### src/rtl/dbus_arbiter_pkg.sv
// Shared definitions for the data-bus arbiter: access-size codes (also used by the
// load extender), port-ownership type and small decode helpers.
package dbus_arbiter_pkg;

    localparam logic [2:0] SEL_BYTE = 3'b000;
    localparam logic [2:0] SEL_HALF = 3'b001;
    localparam logic [2:0] SEL_WORD = 3'b010;

    typedef enum logic {
        OWN_CPU = 1'b0,
        OWN_DMA = 1'b1
    } owner_t;

    function automatic logic sel_known(input logic [2:0] sel);
        return (sel == SEL_BYTE) || (sel == SEL_HALF) || (sel == SEL_WORD);
    endfunction

    function automatic logic is_misaligned(input logic [2:0] sel, input logic [1:0] a);
        return ((sel == SEL_HALF) && a[0]) || ((sel == SEL_WORD) && (a != 2'b00));
    endfunction

endpackage

### src/rtl/dbus_arbiter_if.sv
// Bundle of CPU, DMA and RAM-side signals around the data-bus arbiter.
// Handshake: a requester holds req and its qualifiers stable until its completion
// strobe (cpu_ready / dma_gnt) is sampled high on a rising clock edge.
interface dbus_arbiter_if #(parameter int ADDR_W = 12);
    logic              cpu_req;
    logic              cpu_we;
    logic [2:0]        cpu_sel;
    logic [31:0]       cpu_addr;
    logic [31:0]       cpu_wdata;
    logic [31:0]       cpu_rdata;
    logic              cpu_ready;
    logic              cpu_addr_exc;

    logic              dma_req;
    logic              dma_we;
    logic [3:0]        dma_be;
    logic [ADDR_W-1:0] dma_addr;
    logic [31:0]       dma_wdata;
    logic              dma_gnt;
    logic [31:0]       dma_rdata;
    logic              dma_rvalid;

    logic              ram_en;
    logic [3:0]        ram_we;
    logic [ADDR_W-1:0] ram_addr;
    logic [31:0]       ram_wdata;
    logic [31:0]       ram_rdata;

    modport slave (
        input  cpu_req, cpu_we, cpu_sel, cpu_addr, cpu_wdata,
        output cpu_rdata, cpu_ready, cpu_addr_exc,
        input  dma_req, dma_we, dma_be, dma_addr, dma_wdata,
        output dma_gnt, dma_rdata, dma_rvalid,
        output ram_en, ram_we, ram_addr, ram_wdata,
        input  ram_rdata
    );

    modport master (
        output cpu_req, cpu_we, cpu_sel, cpu_addr, cpu_wdata,
        input  cpu_rdata, cpu_ready, cpu_addr_exc,
        output dma_req, dma_we, dma_be, dma_addr, dma_wdata,
        input  dma_gnt, dma_rdata, dma_rvalid,
        input  ram_en, ram_we, ram_addr, ram_wdata,
        output ram_rdata
    );
endinterface

### src/rtl/dbus_store_align.sv
// Sub-word store alignment: byte enables and lane replication from access size and
// the two low address bits. Unknown size codes yield no enabled lanes.
module dbus_store_align
    import dbus_arbiter_pkg::*;
(
    input  logic [2:0]  sel,
    input  logic [1:0]  addr_low,
    input  logic [31:0] wdata,
    output logic [3:0]  be,
    output logic [31:0] lane_wdata
);

    always_comb begin
        be         = 4'b0000;
        lane_wdata = wdata;
        case (sel)
            SEL_BYTE: begin
                be         = 4'b0001 << addr_low;
                lane_wdata = {4{wdata[7:0]}};
            end
            SEL_HALF: begin
                be         = addr_low[1] ? 4'b1100 : 4'b0011;
                lane_wdata = {2{wdata[15:0]}};
            end
            SEL_WORD: be = 4'b1111;
            default:  be = 4'b0000;
        endcase
    end

endmodule

### src/rtl/dbus_arbiter.sv
// Round-robin arbiter sharing a single-port, 1-cycle-latency data RAM between the CPU
// MEM stage and a DMA/debug port. Optional macro MISALIGN_EXC_EN flags misaligned CPU accesses.
module dbus_arbiter
    import dbus_arbiter_pkg::*;
#(
    parameter int ADDR_W = 12
) (
    input  logic        clk,
    input  logic        reset,
    dbus_arbiter_if.slave bus,
    output logic [1:0]  dbg_state
);

    typedef enum logic [1:0] {
        ST_IDLE   = 2'd0,
        ST_CPU_RD = 2'd1,
        ST_DMA_RD = 2'd2
    } state_t;

    state_t state, state_n;
    owner_t last_grant, last_grant_n;

    logic [3:0]        cpu_be;
    logic [31:0]       cpu_lane;
    logic [ADDR_W-1:0] cpu_waddr;
    logic              cpu_mis;
    logic              cpu_ok;
    logic              pick_cpu;
    logic              pick_dma;
    logic              unused_addr_hi;

    dbus_store_align u_align (
        .sel        (bus.cpu_sel),
        .addr_low   (bus.cpu_addr[1:0]),
        .wdata      (bus.cpu_wdata),
        .be         (cpu_be),
        .lane_wdata (cpu_lane)
    );

    assign cpu_waddr      = bus.cpu_addr[ADDR_W+1:2];
    assign unused_addr_hi = ^bus.cpu_addr[31:ADDR_W+2];

`ifdef MISALIGN_EXC_EN
    assign cpu_mis = is_misaligned(bus.cpu_sel, bus.cpu_addr[1:0]);
`else
    assign cpu_mis = 1'b0;
`endif

    // Rejected CPU accesses never compete for the RAM; DMA may use it that cycle.
    assign cpu_ok   = sel_known(bus.cpu_sel) && !cpu_mis;
    assign pick_cpu = bus.cpu_req && cpu_ok && (!bus.dma_req || (last_grant == OWN_DMA));
    assign pick_dma = bus.dma_req && !pick_cpu;

    always_ff @(posedge clk) begin
        if (reset) begin
            state      <= ST_IDLE;
            last_grant <= OWN_DMA;
        end else begin
            state      <= state_n;
            last_grant <= last_grant_n;
        end
    end

    always_comb begin
        state_n          = state;
        last_grant_n     = last_grant;
        bus.cpu_rdata    = 32'h0;
        bus.cpu_ready    = 1'b0;
        bus.cpu_addr_exc = 1'b0;
        bus.dma_gnt      = 1'b0;
        bus.dma_rdata    = 32'h0;
        bus.dma_rvalid   = 1'b0;
        bus.ram_en       = 1'b0;
        bus.ram_we       = 4'b0000;
        bus.ram_addr     = '0;
        bus.ram_wdata    = 32'h0;
        if (!reset) begin
            case (state)
                ST_IDLE: begin
                    if (bus.cpu_req && !cpu_ok) begin
                        bus.cpu_ready    = 1'b1;
                        bus.cpu_addr_exc = cpu_mis;
                    end
                    if (pick_cpu) begin
                        bus.ram_en   = 1'b1;
                        bus.ram_addr = cpu_waddr;
                        last_grant_n = OWN_CPU;
                        if (bus.cpu_we) begin
                            bus.ram_we    = cpu_be;
                            bus.ram_wdata = cpu_lane;
                            bus.cpu_ready = 1'b1;
                        end else begin
                            state_n = ST_CPU_RD;
                        end
                    end else if (pick_dma) begin
                        bus.ram_en    = 1'b1;
                        bus.ram_addr  = bus.dma_addr;
                        bus.ram_wdata = bus.dma_wdata;
                        bus.dma_gnt   = 1'b1;
                        last_grant_n  = OWN_DMA;
                        if (bus.dma_we) begin
                            bus.ram_we = bus.dma_be;
                        end else begin
                            state_n = ST_DMA_RD;
                        end
                    end
                end
                ST_CPU_RD: begin
                    bus.cpu_ready = 1'b1;
                    bus.cpu_rdata = bus.ram_rdata;
                    state_n       = ST_IDLE;
                end
                ST_DMA_RD: begin
                    bus.dma_rvalid = 1'b1;
                    bus.dma_rdata  = bus.ram_rdata;
                    state_n        = ST_IDLE;
                end
                default: state_n = ST_IDLE;
            endcase
        end
    end

    assign dbg_state = state;

endmodule
### src/flat_wrapper.sv
// flat-port wrapper written by rule: the top's interface ports become plain ports
module dbus_arbiter_flat import dbus_arbiter_pkg::*;
#(
    parameter int ADDR_W = 12
)
  (clk, reset, dbg_state, bus_cpu_req, bus_cpu_we, bus_cpu_sel, bus_cpu_addr, bus_cpu_wdata, bus_cpu_rdata, bus_cpu_ready, bus_cpu_addr_exc, bus_dma_req, bus_dma_we, bus_dma_be, bus_dma_addr, bus_dma_wdata, bus_dma_gnt, bus_dma_rdata, bus_dma_rvalid, bus_ram_en, bus_ram_we, bus_ram_addr, bus_ram_wdata, bus_ram_rdata);
  dbus_arbiter_if #(.ADDR_W(ADDR_W)) bus_i ();
  input  logic clk;
  input  logic reset;
  output logic [1:0] dbg_state;
  input wire logic [$bits(bus_i.cpu_req)-1:0] bus_cpu_req;
  input wire logic [$bits(bus_i.cpu_we)-1:0] bus_cpu_we;
  input wire logic [$bits(bus_i.cpu_sel)-1:0] bus_cpu_sel;
  input wire logic [$bits(bus_i.cpu_addr)-1:0] bus_cpu_addr;
  input wire logic [$bits(bus_i.cpu_wdata)-1:0] bus_cpu_wdata;
  output wire logic [$bits(bus_i.cpu_rdata)-1:0] bus_cpu_rdata;
  output wire logic [$bits(bus_i.cpu_ready)-1:0] bus_cpu_ready;
  output wire logic [$bits(bus_i.cpu_addr_exc)-1:0] bus_cpu_addr_exc;
  input wire logic [$bits(bus_i.dma_req)-1:0] bus_dma_req;
  input wire logic [$bits(bus_i.dma_we)-1:0] bus_dma_we;
  input wire logic [$bits(bus_i.dma_be)-1:0] bus_dma_be;
  input wire logic [$bits(bus_i.dma_addr)-1:0] bus_dma_addr;
  input wire logic [$bits(bus_i.dma_wdata)-1:0] bus_dma_wdata;
  output wire logic [$bits(bus_i.dma_gnt)-1:0] bus_dma_gnt;
  output wire logic [$bits(bus_i.dma_rdata)-1:0] bus_dma_rdata;
  output wire logic [$bits(bus_i.dma_rvalid)-1:0] bus_dma_rvalid;
  output wire logic [$bits(bus_i.ram_en)-1:0] bus_ram_en;
  output wire logic [$bits(bus_i.ram_we)-1:0] bus_ram_we;
  output wire logic [$bits(bus_i.ram_addr)-1:0] bus_ram_addr;
  output wire logic [$bits(bus_i.ram_wdata)-1:0] bus_ram_wdata;
  input wire logic [$bits(bus_i.ram_rdata)-1:0] bus_ram_rdata;
  assign bus_i.cpu_req = bus_cpu_req;
  assign bus_i.cpu_we = bus_cpu_we;
  assign bus_i.cpu_sel = bus_cpu_sel;
  assign bus_i.cpu_addr = bus_cpu_addr;
  assign bus_i.cpu_wdata = bus_cpu_wdata;
  assign bus_cpu_rdata = bus_i.cpu_rdata;
  assign bus_cpu_ready = bus_i.cpu_ready;
  assign bus_cpu_addr_exc = bus_i.cpu_addr_exc;
  assign bus_i.dma_req = bus_dma_req;
  assign bus_i.dma_we = bus_dma_we;
  assign bus_i.dma_be = bus_dma_be;
  assign bus_i.dma_addr = bus_dma_addr;
  assign bus_i.dma_wdata = bus_dma_wdata;
  assign bus_dma_gnt = bus_i.dma_gnt;
  assign bus_dma_rdata = bus_i.dma_rdata;
  assign bus_dma_rvalid = bus_i.dma_rvalid;
  assign bus_ram_en = bus_i.ram_en;
  assign bus_ram_we = bus_i.ram_we;
  assign bus_ram_addr = bus_i.ram_addr;
  assign bus_ram_wdata = bus_i.ram_wdata;
  assign bus_i.ram_rdata = bus_ram_rdata;
  dbus_arbiter #(.ADDR_W(ADDR_W)) u_core (.clk(clk), .reset(reset), .bus(bus_i), .dbg_state(dbg_state));
endmodule
### config.mk
export PLATFORM = asap7
export DESIGN_NAME = dbus_arbiter_flat
export DESIGN_NICKNAME = d
export VERILOG_FILES = /design/src/rtl/dbus_arbiter_pkg.sv /design/src/rtl/dbus_arbiter_if.sv /design/src/rtl/dbus_store_align.sv /design/src/rtl/dbus_arbiter.sv /design/src/flat_wrapper.sv
export SDC_FILE = /design/constraint.sdc
export NUM_CORES = 1
export LEC_CHECK = 0
export CORE_AREA = 1 1 8.3 8.5
export CORNER = BC
export DETAILED_ROUTE_END_ITERATION = 8
export DIE_AREA = 0 0 9.3 9.5
export DONT_BUFFER_PORTS = 1
export PLACE_DENSITY = 0.65
export SKIP_LAST_GASP = 1
export SYNTH_ARGS = -nofsm -noshare
export SYNTH_HDL_FRONTEND = slang
export SYNTH_SLANG_ARGS = --single-unit
### constraint.sdc
# times in ps, capacitances in fF
create_clock -name clk -period 510 [get_ports clk]
set_clock_uncertainty 20 [all_clocks]
set_input_delay 102 -clock clk [delete_from_list [all_inputs] [get_ports clk]]
set_output_delay 102 -clock clk [all_outputs]
set_load 1 [all_outputs]
### Yosys cells after proc, flatten, opt, wreduce, memory -nomap -nowiden

Index checks and enable logic that the tools add are counted.

* bits in registers: 3
* input port bits: 153
* output and inout bits: 119
* word-level logic and storage cells: 68

* equality and inequality tests: 6
* shifts and indexed selects: 1
* muxes and demuxes: 42
* bitwise operators: 1
* reductions and logical operators: 16

Operators by type and width (number)
* $mux W32: 9
* $pmux W32 S2: 1
* $mux W12: 4
* $mux W4: 7
* $mux W1: 15
* $pmux W4 S3: 1
* $mux W2: 4
* $logic_and A1 B1 Y1: 4
* $shl A1 B2 Y4 const A: 1
* $eq A3 B1 Y1 const B: 1
* $eq A3 B2 Y1 const B: 1
* $logic_not A1 Y1: 3
* $logic_not A3 Y1: 1
* $logic_or A1 B1 Y1: 3
* $reduce_and A3 Y1: 1
* $eq A2 B1 Y1 const B: 1
* $eq A2 B2 Y1 const B: 1
* $logic_not A2 Y1: 1
* $ne A2 B1 Y1 const B: 1
* $ne A2 B2 Y1 const B: 1
* $pmux W1 S2: 1
* $reduce_and A2 Y1: 1
* $reduce_bool A2 Y1: 1
* $reduce_or A2 Y1: 1
* $not A1 Y1: 1

### Depth between registers and ports, before layout

Gate-level depths: netlist (run 1).

* depth in word-level cells: 11
* mapped depth: 6
* depth with buffers taken out: 4

### Modules after synthesis

A second synthesis (run 1) with hierarchy kept.

* cells, all modules: 255
* area total of the unflattened synthesis: 25.413 µm²

By module, submodules not included
* dbus_arbiter: times used 1, cells an instance 163, area an instance 16.752 µm², sequential area each 0.875 µm²
* dbus_store_align: times used 1, cells an instance 92, area an instance 8.661 µm², sequential area each 0.000 µm²

### Least setup slack after synthesis (run 1)

Ideal clock, no wire load.

* path kind: in2out
* from: input bus_cpu_sel[1]
* to: output bus_ram_addr[2]
* arrival: 224.7 ps
* data required time: 388.0 ps
* slack: 163.3 ps
* stages: 6
* path buffers: 2
* cell sequence: BUFx6f -> AO21x2 -> OR3x1 -> AND3x4 -> BUFx6f -> AO32x1

* longest elaborated chain between the ends: 11
* elaborated cells between the ends (all ways): 13
* those cells by class: eq/ne: 2; mux: 4; reduce/logical: 7

Ends and longest elaborated chain
* start, declared: RTL line flat_wrapper.sv:13 `input wire logic [$bits(bus_i.cpu_sel)-1:0] bus_cpu_sel;`
* $eq A3 B1 Y1 / $logic_not A3 Y1 (equally long branches): RTL line dbus_arbiter_pkg.sv:15 `return (sel == SEL_BYTE) || (sel == SEL_HALF) || (sel == SEL_WORD);`
* $logic_or A1 B1 Y1: RTL line dbus_arbiter_pkg.sv:15
* $logic_or A1 B1 Y1 (*): RTL line dbus_arbiter_pkg.sv:15
* $logic_and A1 B1 Y1 (*) (2 in a row): RTL line dbus_arbiter.sv:51 `assign pick_cpu = bus.cpu_req && cpu_ok && (!bus.dma_req || (last_grant == OWN_DMA));`
* $logic_not A1 Y1: RTL line dbus_arbiter.sv:52 `assign pick_dma = bus.dma_req && !pick_cpu;`
* $logic_and A1 B1 Y1: RTL line dbus_arbiter.sv:52
* $mux W12: RTL line dbus_arbiter.sv:95 `end else if (pick_dma) begin`
* $mux W12 (*): RTL line dbus_arbiter.sv:84 `if (pick_cpu) begin`
* $mux W12 (*): RTL line dbus_arbiter.sv:78 `case (state)`
* $mux W12 (*): RTL line dbus_arbiter.sv:77 `if (!reset) begin`
* end, declared: RTL line flat_wrapper.sv:29 `output wire logic [$bits(bus_i.ram_addr)-1:0] bus_ram_addr;`

Mark *: on every way between the ends. The rest lies on a longest branch, timed or not.

### Final worst setup path (run 1)

* from: input reset
* to: output bus_ram_wdata[24]

* longest elaborated chain between the ends: 1

Ends and longest elaborated chain
* start, declared: RTL line flat_wrapper.sv:9 `input logic reset;`
* $mux W32: RTL line dbus_arbiter.sv:77
* end, declared: RTL line flat_wrapper.sv:30 `output wire logic [$bits(bus_i.ram_wdata)-1:0] bus_ram_wdata;`

No other way between the ends.

==> results of run 1 <==
==> Yosys cell counts <==
master,instances
BUFx4f,2
OA21x2,1
AND2x2,99
AO21x1,36
INVx1,8
OAI21x1,1
AND4x1,2
AND3x1,5
TIELOx1,1
NOR3x1,1
OR2x2,2
BUFx2,16
AO32x1,12
DFFHQNx1,3
AO22x1,36
BUFx6f,3
AND3x4,2
AO21x2,1
NAND2x1,3
OR3x1,2
NOR2x1,2
AO221x1,1
==> final cells by class <==
type / instances / area, sq um
Inverter: 8 / 0.3499
Tap cell: 54 / 1.575
Tie cell: 1 / 0.04374
Multi-Input combinational cell: 206 / 20.40
Sequential cell: 3 / 0.8748
Clock buffer: 4 / 0.2916
Fill cell: 274 / 29.22
==> registers in the layout, summed over array words and instances (netlist names) <==
| signal | flops |
|---|---|
| u_core.last_grant | 1 |
| u_core.dbg_state | 2 |
==> final timing paths <==
check / cells after the start / to / startpoint
worst min register to register: 2 / u_core.last_grant / u_core.last_grant
worst max-delay path: 4 / bus_ram_wdata[24] / reset
worst max register to register: 4 / u_core.last_grant / u_core.last_grant
worst min-delay path: 2 / u_core.last_grant / u_core.last_grant
==> layer usage <==
metal	vias up	part of all wire, %	global-route usage (%)
M7	-	0	0
M6	0	0	0
M5	0	14	7.062
M4	133	20	8.130
M3	321	35	15.91
M2	1092	31	17.97
M1	815	-	-
==> metrics by stage <==
step                      setup slack, ps  util (%)  hold WS (ps)  instance area (sq um)  cells
final                               129.1     44.61         29.52                  23.53    276
after global routing                133.1     44.61         30.81                  23.53    276
after CTS                           139.7     44.61         29.27                  23.53    276
after detailed placement            140.0     44.06         28.85                  23.24    272
after global placement              140.5     44.06         29.30                  23.24    272
after floorplan                     163.3         -         27.75                  23.50    239
==> power by group through the flow <==
stage	Combinational, mW	Sequential (mW)	Clock [mW]
6_report	0.0391	0.00990	0.0150
5_1_grt	0.0408	0.00994	0.0156
3_3_place_gp	0.0389	0.0101	0
4_1_cts	0.0391	0.00990	0.0149
3_5_place_dp	0.0391	0.0101	0
2_1_floorplan	0.0398	0.0100	0
==> cells by family after synthesis <==
kind of cell           share of synthesized area (%)
buffers and inverters                          9.305
AOI/OAI and AO/OA                              41.44
other                                         0.1861
and+or+nand+nor                                45.35
DFF                                            3.722
==> tightest hold or removal path, cell delays in order, from the launching register on <==
cell and delay, ps:
DFFHQNx1 37, NAND2x1 7, OA21x2 16
==> run_results.csv, run 1 <==
group,metric,value,unit
run_status,status,"finished, final reports clean",
worst_setup_path,cp.buffers_inverters,1,
power,seqPwrFrac,15.5,%
floorplanning,die_w,9.300,microns
layout,final_common_cell,"AND2x2",
logic_synthesis,synth.area.top_cells,"AND2x2 37%, AO22x1 20%, AO21x1 13%",
worst_setup_path,worstPathRequired,388,ps
power,internal_power,40.30,uW
layout,area_growth,0.1238,%
detailed_routing,detail_route.drc_violations,0,
sta,max_freq,2625,MHz
worst_setup_path,cp_slowest_cell,"AND3x1",
worst_setup_path,r2r_slack,345,ps
detailed_routing,m3_length,282,microns
sta,slew_headroom,55.41,%
floorplanning,coreArea,52.75,sq um
power,p_leak,15.54,nW
power,pwr-share-comb,61.1,%
floorplanning,die_area,88.35,sq um
power,p_sw,23.71,uW
clock_network,clkSinkCount,3,
clock_network,postCtsSetupRepairBufs,0,
detailed_routing,final_antenna_net_count,0,
global_route,grt_start_max_net_pins,46,
power,swShare,37.03,%
clock_network,h-tree-depth,1,
clock_network,clkSlewWorstSetupHoldPaths,7,ps
logic_synthesis,syn_nets,392,
logic_synthesis,ys_seq_area_share,3.722,%
detailed_routing,drt_first_pass_iters,4,
sta,final_hold_viol_count,0,
logic_synthesis,postSynthAreaPerCell,0.09834,sq um
power,power.density,2721,nW/um^2
detailed_routing,via_per_inst,8.554,
sta,finalSetupViolCount,0,
power,power,64.02,uW
layout,insertedDiodeCount,0,
detailed_routing,vias,2361,
detailed_routing,wl_m2,248,microns
worst_setup_path,cp-end-kind,"primary output",
sta,rsz0062_at_grt,"no",
global_route,overflow,0,
detailed_routing,avgRoutedWirePerCell,2.935,microns
sta,period_needed,380.9,ps
logic_synthesis,synth_seq_cells,3,
floorplanning,die_h,9.500,microns
sta,fin_setup_tns,0,ps
floorplanning,io_pins,272,
clock_network,ctsHoldBuffers,0,
logic_synthesis,synth_warnings,1,
clock_network,cts_tree,"done",
global_route,grt_first_pass_wirelength,1.120,mm
worst_setup_path,cp_slowest_stage_delay,55,ps
logic_synthesis,ys_types,22,
worst_setup_path,arrival,259,ps
worst_setup_path,critPathTopFamily,"simple AND/OR/NAND/NOR gates",
clock_network,clk_latency,25,ps
logic_synthesis,synthDominantCellAreaShare,36.85,%
layout,layout_common_cells,"99 x AND2x2, 36 x AO21x1, 36 x AO22x1",
hold_path,min_path_type,"register to register",
worst_setup_path,crit_type,"input port to primary output",
worst_setup_path,worstPathMaxFanout,45,
detailed_routing,m4_length,162,microns
global_route,grt_pass1_vias,2346,
clock_network,clk_path_buf_depth,2,
sta,period_share,74.68,%
logic_synthesis,syn_inst,239,
placed_design,io_buffers,0,
logic_synthesis,yosys.area.top_type,"AND2x2",
placed_design,hpwl,704.3,microns
placed_design,place.gp.congestion,0.5495,
power,ir_drop,0.0004883,V
clock_network,ctsResizeCount,0,
worst_setup_path,critPathLaunchType,"input port",
sta,slew_viol_final,0,
logic_synthesis,netlist_area,23.50,sq um
power,clock_power_share,23.4,%
detailed_routing,first_iter_violations,54,
detailed_routing,routed_wl,810,microns
clock_network,cts_root_buf,"BUFx2",
layout,fin_nets,376,
worst_setup_path,crit_chain,"INVx1, AND3x1, AND3x4, AO22x1",
floorplanning,start_util,44.56,%
clock_network,numCtsBuffers,3,
floorplanning,rows,27,
sta,worstMarginPinSlew,142.7,ps
run,drv_cap,0,
global_route,grt_use_total,9.810,%
layout,drive_gt1_share,49.10,%
(Power assumes the default switching activity.)
==> run 2, diff against run 1 <==
--- a/config.mk
+++ b/config.mk
@@ -10,7 +10,7 @@
 export DETAILED_ROUTE_END_ITERATION = 8
 export DIE_AREA = 0 0 9.3 9.5
 export DONT_BUFFER_PORTS = 1
-export PLACE_DENSITY = 0.65
+export PLACE_DENSITY = 0.67
 export SKIP_LAST_GASP = 1
 export SYNTH_ARGS = -nofsm -noshare
 export SYNTH_HDL_FRONTEND = slang
==> constraint.sdc (replaced) <==
# times in ps, capacitances in fF
create_clock -name clk -period 340 [get_ports clk]
set_clock_uncertainty 20 [all_clocks]
set_input_delay 68 -clock clk [delete_from_list [all_inputs] [get_ports clk]]
set_output_delay 68 -clock clk [all_outputs]
set_load 1 [all_outputs]
==> run 2 against run 1 <==
Non-clock buffer count is 4 higher. Combinational power is 52% higher. Register-to-register slack worse by 170 ps. Clock-buffer cell count did not move. Final area grew 1.5%.
==> run_results.csv, run 2 (synthesis gave the netlist of run 1 again) <==
group,metric,value,unit
run_status,status,"finished, final reports clean",
power,p_sw,35.25,uW
worst_setup_path,worstPathRequired,252,ps
worst_setup_path,worstPathMaxFanout,45,
placed_design,io_buffers,0,
sta,worstMarginPinSlew,82.73,ps
detailed_routing,detail_route.drc_violations,0,
placed_design,placed_area,23.59,sq um
sta,final_hold_viol_count,0,
clock_network,ctsHoldBuffers,0,
floorplanning,rows,27,
detailed_routing,drt_first_pass_iters,4,
clock_network,cts_root_buf,"BUFx2",
power,clock_power_share,23.0,%
placed_design,hpwl,710.2,microns
global_route,grt_first_pass_wirelength,1.116,mm
global_route,grt_pass1_vias,2308,
run,drv_cap,0,
layout,drive_gt1_share,50.00,%
power,p_leak,15.88,nW
sta,fin_setup_tns,0,ps
sta,max_freq,3438,MHz
global_route,top_usage_layer,"M3",
global_route,use_m2,16.06,%
floorplanning,die_w,9.300,microns
worst_setup_path,arrival,203,ps
power,seqPwrFrac,15.4,%
detailed_routing,routed_wl,808,microns
detailed_routing,vias,2348,
layout,final_common_cell,"AND2x2",
layout,largest_reg_flops,2,
layout,fin_nets,380,
layout,layout_common_cells,"99 x AND2x2, 36 x AO21x1, 36 x AO22x1",
power,internal_power,61.05,uW
placed_design,placedCellCount,276,
power,pwr-share-comb,61.6,%
global_route,grt_start_max_net_pins,46,
detailed_routing,avgRoutedWirePerCell,2.886,microns
power,swShare,36.60,%
power,ir_drop,0.0008738,V
global_route,grt_use_total,9.810,%
floorplanning,start_util,44.56,%
clock_network,ctsResizeCount,0,
floorplanning,io_pins,272,
sta,slew_viol_final,0,
placed_design,place.gp.congestion,0.5665,
worst_setup_path,crit_type,"input port to primary output",
sta,finalSetupViolCount,0,
detailed_routing,final_antenna_net_count,0,
worst_setup_path,cp-end-kind,"primary output",
detailed_routing,first_iter_violations,54,
floorplanning,die_area,88.35,sq um
clock_network,numCtsBuffers,3,
clock_network,cts_tree,"done",
layout,final_cells,280,
clock_network,clk_path_buf_depth,2,
hold_path,min_path_type,"input port to register",
sta,period_share,85.54,%
sta,rsz0062_at_grt,"no",
floorplanning,die_h,9.500,microns
layout,insertedDiodeCount,0,
clock_network,clkSinkCount,3,
global_route,m4_usage,9.325,%
sta,period_needed,290.8,ps
power,power.density,4033,nW/um^2
global_route,use_m3,17.04,%
clock_network,clk_latency,25,ps
layout,area_growth,1.613,%
detailed_routing,via_per_inst,8.386,
clock_network,postCtsSetupRepairBufs,0,
clock_network,clkSlewWorstSetupHoldPaths,7,ps
global_route,overflow,0,
clock_network,h-tree-depth,1,
sta,slew_headroom,74.15,%
worst_setup_path,critPathLaunchType,"input port",
floorplanning,coreArea,52.75,sq um
power,power,96.32,uW
layout,nFillCells,272,
layout,fin_area,23.88,sq um
## run 2: changes by cell type in the layout (fill, tap and decap cells not counted), sizes merged
cell,previous run,this run
BUF,4,8
## run 2: area by class of cell
cell class	instances	area (sq um)	share of cell area (%)
inverter	8	0.3499	1.465
tie	1	0.04374	0.1832
multi-input combinational	206	20.40	85.41
timing repair buffer	4	0.3499	1.465
tap	54	1.575	6.593
sequential	3	0.8748	3.663
clock buffer	4	0.2916	1.221
## run 2: worst paths after layout
check / cells after the start / slack [ps] / endpoint / startpoint
worst min register to register: 2 / 29 / u_core.last_grant / u_core.last_grant
worst max register to register: 4 / 177 / u_core.last_grant / u_core.dbg_state[1]
worst min-delay path: 1 / 19 / u_core.dbg_state[0] / bus_cpu_we
worst max-delay path: 4 / 49 / bus_ram_wdata[27] / reset
## run 2: routing by layer
layer / routed length (microns) / share of wire (%)
M2: 219 / 27
M3: 295 / 37
M4: 183 / 23
M5: 108 / 13
M6: 0 / 0
M7: 1 / 0.12
## run 2: worst max-delay path: stages
cell and delay (ps):
INVx1 12, AND3x1 37, AND3x4 37, AO22x1 31
## run 2: power groups by stage
stage | combinational (mW) | sequential, mW | clock, mW
2_1_floorplan | 0.0597 | 0.0150 | 0
3_3_place_gp | 0.0592 | 0.0151 | 0
3_5_place_dp | 0.0593 | 0.0151 | 0
4_1_cts | 0.0595 | 0.0149 | 0.0222
5_1_grt | 0.0618 | 0.0149 | 0.0232
6_report | 0.0593 | 0.0149 | 0.0221
## run 2: through the flow
stage | worst slack [ps] | hold slack [ps] | util (%)
2_1_floorplan | 61.31 | 27.75 | -
3_3_place_gp | 58.43 | 29.40 | 44.72
3_5_place_dp | 58.45 | 29.25 | 44.72
4_1_cts | 58.05 | 18.63 | 45.27
5_1_grt | 51.76 | 19.11 | 45.27
6_report | 49.17 | 18.82 | 45.27
==> run 3, diff against run 2 <==
--- a/config.mk
+++ b/config.mk
@@ -5,6 +5,7 @@
 export SDC_FILE = /design/constraint.sdc
 export NUM_CORES = 1
 export LEC_CHECK = 0
+export ABC_CLOCK_PERIOD_IN_PS = 240
 export CORE_AREA = 1 1 8.3 8.5
 export CORNER = BC
 export DETAILED_ROUTE_END_ITERATION = 8
==> constraint.sdc (replaced) <==
# times in ps, capacitances in fF
create_clock -name clk -period 240 [get_ports clk]
set_clock_uncertainty 20 [all_clocks]
set_input_delay 48 -clock clk [delete_from_list [all_inputs] [get_ports clk]]
set_output_delay 48 -clock clk [all_outputs]
set_load 1 [all_outputs]
==> run 3 against run 2 <==
Sequential cell count stayed put. Via count is 7.2% higher. Critical path depth is 1 higher. Register-to-register slack worse by 97 ps. Core utilization is 3.9 points higher. Critical path type is now register to primary output. Largest cell class unchanged. Highest routed layer is now M5.
==> run_results.csv, run 3 (synthesis gave the netlist of run 1 again) <==
group,metric,value,unit
detailed_routing,detail_route.drc_violations,0,
detailed_routing,first_iter_violations,56,
power,p_leak,17.87,nW
sta,final_hold_viol_count,0,
clock_network,cts_tree,"done",
hold_path,min_to,"u_core.dbg_state[1]",
worst_setup_path,r2r_slack,79,ps
global_route,grt_first_pass_wirelength,1.161,mm
clock_network,h-tree-depth,1,
clock_network,clkSinkCount,3,
global_route,overflow,0,
clock_network,clk_latency,26,ps
worst_setup_path,critPathLaunchType,"register",
detailed_routing,final_antenna_net_count,0,
floorplanning,die_area,88.35,sq um
floorplanning,die_h,9.500,microns
placed_design,dp_slack,8.063,ps
floorplanning,coreArea,52.75,sq um
layout,fin_nets,397,
floorplanning,die_w,9.300,microns
clock_network,numCtsBuffers,3,
layout,insertedDiodeCount,0,
detailed_routing,vias,2518,
worst_setup_path,reg2reg_to,"u_core.last_grant",
worst_setup_path,cp_common_cell,"BUFx3",
detailed_routing,routed_wl,889,microns
sta,setup_slack,1.725,ps
detailed_routing,avgRoutedWirePerCell,2.993,microns
sta,max_freq,4197,MHz
floorplanning,start_util,44.56,%
worst_setup_path,worstPathMaxFanout,32,
worst_setup_path,cp.buffers_inverters,3,
layout,largest_reg_flops,2,
worst_setup_path,rr_worst_depth,5,
hold_path,worstHoldStart,"bus_dma_we",
hold_path,min_path_type,"input port to register",
worst_setup_path,worstReg2RegStart,"u_core.last_grant",
layout,fin_area,25.95,sq um
power,ir_drop,0.001462,V
run_status,status,"finished, final reports clean",
clock_network,clkSlewWorstSetupHoldPaths,8,ps
worst_setup_path,arrival,170,ps
hold_path,holdPathStages,2,
clock_network,cts_root_buf,"BUFx2",
placed_design,placed_area,24.17,sq um
sta,worstMarginPinSlew,52.76,ps
worst_setup_path,cp_slowest_stage_delay,39,ps
layout,drive_gt1_share,53.91,%
placed_design,io_buffers,0,
global_route,grt_start_max_net_pins,37,
power,power.density,5842,nW/um^2
clock_network,clk_path_buf_depth,2,
layout,postLayoutCoreUtil,49.20,%
layout,final_cells,297,
sta,slew_headroom,83.51,%
worst_setup_path,crit_chain,"BUFx3, INVx1, AND3x1, BUFx3, AND2x2",
sta,period_needed,238.3,ps
layout,area_growth,10.42,%
worst_setup_path,worstPathRequired,172,ps
global_route,grt_use_total,10.29,%
layout,final_common_cell,"AND2x2",
power,power,151.6,uW
run,drv_cap,0,
worst_setup_path,critPathTopFamily,"buffers and inverters",
placed_design,place.gp.congestion,0.5639,
floorplanning,io_pins,272,
detailed_routing,via_per_inst,8.478,
worst_setup_path,cp-end-kind,"primary output",
worst_setup_path,crit_type,"register to primary output",
sta,period_share,99.28,%
placed_design,placedCellCount,282,
worst_setup_path,cp_slowest_cell,"DFFHQNx1",
floorplanning,rows,27,
layout,layout_common_cells,"98 x AND2x2, 36 x AO21x1, 36 x AO22x1",
sta,slew_viol_final,0,
detailed_routing,drt_first_pass_iters,4,
placed_design,hpwl,717.5,microns
sta,finalSetupViolCount,0,
global_route,grt_pass1_vias,2390,
[run 3: metal layers]
layer / routed length (microns) / track usage (%) / share of wire, %
M2: 232 / 16.49 / 26
M3: 347 / 18.88 / 39
M4: 200 / 9.187 / 22
M5: 109 / 6.572 / 12
M6: 0 / 0 / 0
M7: 0 / 0 / 0
[run 3: area by class of cell]
cell class / instances / area [sq um]
Clock buffer: 4 / 0.2916
Fill cell: 276 / 26.80
Inverter: 8 / 0.3499
Multi-Input combinational cell: 213 / 21.49
Sequential cell: 3 / 0.8748
Tap cell: 54 / 1.575
Tie cell: 1 / 0.04374
Timing Repair Buffer: 14 / 1.327
[run 3: how the worst max path moves through the flow]
stage | to | from | cells after the start | slack (ps)
after floorplan | bus_ram_addr[2] | bus_cpu_sel[1] | 6 | 1
after global placement | bus_ram_addr[5] | bus_cpu_sel[1] | 4 | 9
after detailed placement | bus_ram_addr[5] | bus_cpu_sel[1] | 4 | 8
after CTS | bus_ram_addr[10] | u_core.last_grant | 4 | -2
after global routing | bus_cpu_rdata[17] | u_core.dbg_state[0] | 5 | -0.4
final | bus_cpu_rdata[17] | u_core.dbg_state[0] | 5 | 2
[run 3: worst register-to-register path: cells and delay by family (launching register included)]
family | cells | stage delay [ps]
AOI/OAI and AO/OA | 1 | 18
buffers and inverters | 1 | 22
and+or+nand+nor | 3 | 50
DFF | 1 | 41
[run 3: stage by stage]
step                      hold WS (ps)  TNS, ps
after floorplan                  24.40        0
after global placement           24.97        0
after detailed placement         24.90        0
after CTS                        4.045   -2.460
after global routing             4.227   -1.766
final                            3.941        0
[run 3: what timing repair did]
| action | CTS | global route |
|---|---|---|
| hold buffers | 1 | 0 |
| setup buffers | 0 | 3 |
| setup endpoints to repair | 49 | 48 |
| endpoints found under the hold margin | 1 | 0 |
| pin swaps | 1 | 6 |
| cloned | 2 | 5 |
| gates resized for setup | 4 | 2 |
[run 3: power breakdown]
part           switching (mW)  internal [mW]
Clock                  0.0105         0.0217
Combinational          0.0447         0.0538
Sequential           0.000693         0.0202
